`src/rtl/qspi_stream_arbiter.sv`:
```
// Round-robin sharing of one QSPI read device between two streaming requesters,
// with a resumable word pointer per port and preemption after MAX_BURST words.
module qspi_stream_arbiter #(
  parameter int unsigned MAX_BURST = 128
) (
  input  logic        clk,
  input  logic        rst,
  input  logic        enable,
  input  logic        r0_start,
  input  logic [23:0] r0_address,
  input  logic        r0_req,
  output logic        r0_grant,
  output logic        r0_dataValid,
  output logic [23:0] r0_pointer,
  input  logic        r1_start,
  input  logic [23:0] r1_address,
  input  logic        r1_req,
  output logic        r1_grant,
  output logic        r1_dataValid,
  output logic [23:0] r1_pointer,
  output logic [31:0] readData,
  output logic [23:0] qspi_address,
  output logic        qspi_changeAddress,
  output logic        qspi_requestData,
  input  logic [31:0] qspi_readData,
  input  logic        qspi_readDataValid,
  input  logic        qspi_initialised,
  input  logic        qspi_busy
);
  localparam int unsigned CW = $clog2(MAX_BURST + 1);

  typedef enum logic [1:0] {IDLE, CHANGE, STREAM, DRAIN} state_t;

  state_t        state;
  logic          owner;
  logic          last_owner;
  logic [23:0]   ptr0;
  logic [23:0]   ptr1;
  logic [1:0]    restart;
  logic [1:0]    grant;
  logic [CW-1:0] word_count;
  logic [CW:0]   count_inc;
  logic          run;
  logic          own_req;
  logic          other_req;
  logic          own_start;
  logic          word_ok;
  logic          burst_done;
  logic          stream_exit;
  logic          pick;

  always_comb begin
    run         = enable && qspi_initialised;
    own_req     = owner ? r1_req : r0_req;
    other_req   = owner ? r0_req : r1_req;
    own_start   = owner ? r1_start : r0_start;
    // Late words after a restart belong to the abandoned stream and are dropped.
    word_ok     = run && qspi_readDataValid &&
                  ((state == STREAM) || ((state == DRAIN) && !restart[owner]));
    count_inc   = {1'b0, word_count} + {{CW{1'b0}}, word_ok};
    burst_done  = count_inc >= (CW + 1)'(MAX_BURST);
    stream_exit = !own_req || (other_req && burst_done) || own_start;
    pick        = (r0_req && r1_req) ? !last_owner : r1_req;
  end

  assign r0_dataValid       = word_ok && !owner;
  assign r1_dataValid       = word_ok && owner;
  assign r0_grant           = grant[0];
  assign r1_grant           = grant[1];
  assign r0_pointer         = ptr0;
  assign r1_pointer         = ptr1;
  assign readData           = qspi_readData;
  assign qspi_address       = owner ? ptr1 : ptr0;
  // Combinational so the pulse can never coincide with a busy device.
  assign qspi_changeAddress = run && (state == CHANGE) && !qspi_busy;

  always_ff @(posedge clk) begin
    if (rst) begin
      ptr0 <= '0;
      ptr1 <= '0;
    end else begin
      if (r0_start)          ptr0 <= r0_address & 24'hFFFFFC;
      else if (r0_dataValid) ptr0 <= ptr0 + 24'd4;
      if (r1_start)          ptr1 <= r1_address & 24'hFFFFFC;
      else if (r1_dataValid) ptr1 <= ptr1 + 24'd4;
    end
  end

  always_ff @(posedge clk) begin
    if (rst) begin
      state            <= IDLE;
      owner            <= 1'b0;
      last_owner       <= 1'b1;
      restart          <= '0;
      word_count       <= '0;
      grant            <= '0;
      qspi_requestData <= 1'b0;
    end else if (!run) begin
      state            <= IDLE;
      grant            <= '0;
      restart          <= '0;
      qspi_requestData <= 1'b0;
    end else begin
      case (state)
        IDLE: begin
          if (r0_req || r1_req) begin
            owner      <= pick;
            grant      <= pick ? 2'b10 : 2'b01;
            word_count <= '0;
            state      <= CHANGE;
          end
        end
        CHANGE: begin
          if (!qspi_busy) begin
            state            <= STREAM;
            qspi_requestData <= 1'b1;
          end
        end
        STREAM: begin
          word_count <= burst_done ? CW'(MAX_BURST) : count_inc[CW-1:0];
          if (stream_exit) begin
            state            <= DRAIN;
            qspi_requestData <= 1'b0;
            if (own_start) restart[owner] <= 1'b1;
          end
        end
        DRAIN: begin
          if (!qspi_busy && !qspi_readDataValid) begin
            state          <= IDLE;
            last_owner     <= owner;
            restart[owner] <= 1'b0;
            grant          <= '0;
          end
        end
        default: state <= IDLE;
      endcase
    end
  end
endmodule

```
`config.mk`:
```
export PLATFORM = asap7
export DESIGN_NAME = qspi_stream_arbiter
export DESIGN_NICKNAME = d
export VERILOG_FILES = /design/src/rtl/qspi_stream_arbiter.sv
export SDC_FILE = /design/constraint.sdc
export NUM_CORES = 1
export LEC_CHECK = 0
export ABC_AREA = 0
export BUFFER_PORTS_ARGS = -buffer_cell BUFx3_ASAP7_75t_R
export CAP_MARGIN = 20
export CORE_MARGIN = 1
export CORE_UTILIZATION = 55
export CORNER = TC
export CTS_CLUSTER_SIZE = 24
export DETAILED_ROUTE_END_ITERATION = 6
export GPL_TIMING_DRIVEN = 0
export PLACE_DENSITY = 0.89
export SLEW_MARGIN = 5
export SYNTH_ARGS = -nofsm -noshare
export SYNTH_HDL_FRONTEND = slang
export SYNTH_SLANG_ARGS = --single-unit
```
`constraint.sdc`:
```
# times in ps, capacitances in fF
create_clock -name clk -period 570 [get_ports clk]
set_input_delay 85.5 -clock clk [delete_from_list [all_inputs] [get_ports clk]]
set_output_delay 85.5 -clock clk [all_outputs]
set_load 0.5 [all_outputs]
```
==> results_dict.tcl <==
set metrics [dict create \
    cp_common_cell "INVx2" \
    post-route-drc-count 0 \
    vias_per_cell 7.38 \
    postSynthAreaPerCell_um2 0.112 \
    postCtsSetupBuffers 0 \
    run_status "finished clean" \
    endpoint_kind "output pin" \
    max_freq_mhz 2440 \
    area_growth_syn_to_layout_pct 27.4 \
    ys.warnings.count 1 \
    slew_headroom_pct 77.5 \
    nNetsFinal 843 \
    die-area_um2 166 \
    ctsHoldBuffers 0 \
    p_per_area_nw_per_um2 3930 \
    ir_drop_uv 2260 \
    dpl.hpwl_mm 1.47 \
    path_cells "INVx2 -> OA211x2 -> BUFx2 -> OR2x2 -> INVx2 -> BUFx3" \
    routabilityCongestion 0.591 \
    cts-buffers-inserted 9 \
    setup_tns_ps 0 \
    synthCells 581 \
    hold_path_class "primary input to flip-flop" \
    core_region_area_um2 117 \
    post-route-period-util_pct 71.9 \
    ys_seq_area_share_pct 27.3 \
    path_class "flip-flop to output pin" \
    start_util_pct 55.6 \
    clk_latency_ps 62 \
    setup_viol 0 \
    final_cell_mix "BUFx3 (158), BUFx2 (72), INVx1 (67)" \
    synthTopCellsByArea "DFFHQNx1 (27%), BUFx2 (7.7%), OR3x1 (6.4%)" \
    hold_viol 0 \
    max_cap_violations 0 \
    wl_m2_um 562 \
    wl_m3_um 876 \
    synth_top_area_cell "DFFHQNx1" \
    antennaDiodeCount 0 \
    slew_viol_final 0 \
    grt_pass1_vias 5985 \
    ys_ff_latch 61 \
    firstDrtPassIters 6 \
    avgRoutedWirePerCell_um 2.20 \
    cts_root_buf "BUFx4" \
    htree_levels 3 \
    rsz0062_at_grt "false" \
    die_height_um 12.9 \
    vias 6177 \
    clock-sinks 61 \
    fin_crit_ps 410 \
    io_buffer_count 156 \
    required_ps 485 \
    std_cell_rows 40 \
    worst_clock_skew_ps 3.51 \
    syn_area_um2 65.1 \
    cpMaxStageDelayCell "DFFHQNx1" \
    stdcell_count 837 \
    path_clk_slew_ps 20 \
    grt_use_total_pct 13.5 \
    die_w_um 12.9 \
    drt-total-wl_mm 1.84 \
    synth_top_area_share_pct 27.3 \
    max_stage_delay_ps 74 \
    post-route-util_pct 70.8 \
    drtAntennaViolNets 0 \
    pin_count 200 \
    dp.cells 822 \
    grt_pass1_wl_mm 2.86 \
    cts_resized 0 \
    start_kind "flip-flop" \
    wl_m4_um 299 \
    worst_pin_slew_ps 72.0 \
    synth_cell_types 39 \
    cp_max_fo 10 \
    drtIter0Drc 167 \
    cts_buffer_depth 2 \
    p_leak_uw 0.0783 \
    grt_start_max_net_pins 11 \
    arrival_ps 324 \
    cts_tree "done" \
    drive_gt1_share_pct 49.9 \
    layout_commonest_cell "BUFx3" \
    grt_overflow 0 \
]
## where the power goes
| group | switching, uW | internal (uW) |
|---|---|---|
| combinational | 36.5 | 53.0 |
| sequential | 7.20 | 133 |
| clock | 45.6 | 51.2 |
## logic make-up after synthesis
group                  after synthesis  synth area share, %
AND/OR/NAND/NOR                    232                 33.1
other                                1               0.0671
AO/OA/AOI/OAI                      128                 22.4
buffers and inverters              143                 13.2
XOR/XNOR                            16                 3.96
flip-flops                          61                 27.3
## per-stage QoR
step	instance area [um^2]	hold WS (ps)	power (uW)	setup WS [ps]
after floorplan	65.4	58.8	195	260
after global placement	81.3	61.2	233	210
after detailed placement	81.3	62.4	234	210
after CTS	83.0	40.5	326	165
after global routing	83.0	36.4	335	150
final	83.0	41.5	326	160
## synthesized netlist by cell type
cell,instances
AOI211x1,3
NOR2x1,15
OR3x2,1
AO21x1,23
OR4x2,4
BUFx2,69
INVx2,3
TIELOx1,1
DFFHQNx1,61
OR2x2,22
AO221x2,1
AND2x2,27
OA21x2,36
OA211x2,22
AO31x2,1
AND4x1,4
AOI21x1,10
OAI21x1,10
BUFx3,2
OR3x1,48
INVx1,67
XOR2x2,1
AOI22x1,2
OAI22x1,2
AND3x1,25
XNOR2x2,14
AO22x1,1
OR5x1,7
NOR3x1,3
AO221x1,5
XNOR2x1,1
OA221x2,1
BUFx6f,2
NAND3x1,2
OA31x2,1
AO32x1,10
NAND2x1,41
AND5x1,2
OR4x1,31
## layout make-up
| type | instances | area (um^2) |
|---|---|---|
| multi-input combinational | 376 | 38.7 |
| clock buffer | 15 | 1.66 |
| timing repair buffer | 156 | 13.6 |
| sequential | 61 | 17.8 |
| tap | 80 | 2.33 |
| tie | 6 | 0.262 |
| buffer | 73 | 5.50 |
| fill | 637 | 34.2 |
| inverter | 70 | 3.11 |
## worst paths after layout
| path | from | endpoint | slack (ps) | cells after the start |
|---|---|---|---|---|
| worst max register to register | state[0]$_SDFFE_PP0P_ | r1_pointer[17]$_SDFFE_PP0P_ | 245 | 7 |
| worst min register to register | word_count[7]$_SDFFE_PP0P_ | word_count[7]$_SDFFE_PP0P_ | 64 | 1 |
| worst max-delay path | state[0]$_SDFFE_PP0P_ | r1_dataValid | 160 | 6 |
| worst min-delay path | r1_address[3] | r1_pointer[3]$_SDFFE_PP0P_ | 41 | 3 |
## registers in the layout, indices dropped and copies added (netlist names)
signal,count
grant,2
last_owner,1
owner,1
qspi_requestData,1
r0_pointer,22
r1_pointer,22
restart,2
state,2
word_count,8
## per-layer routing
layer / share of wire (%) / global-route usage [%] / vias up
M7: 0 / 0 / -
M6: 0 / 0 / 0
M5: 5.6 / 5.57 / 0
M4: 16 / 5.46 / 142
M3: 48 / 27.2 / 626
M2: 31 / 27.9 / 3093
M1: - / - / 2316
## worst max-delay path: cells and delay by family (launching register included)
kind	cells	cell delay, ps
buffers and inverters	4	103
and+or+nand+nor	1	33
DFF	1	74
AOI/OAI and AO/OA	1	47
No activity file was read; power rests on OpenSTA's default activity.
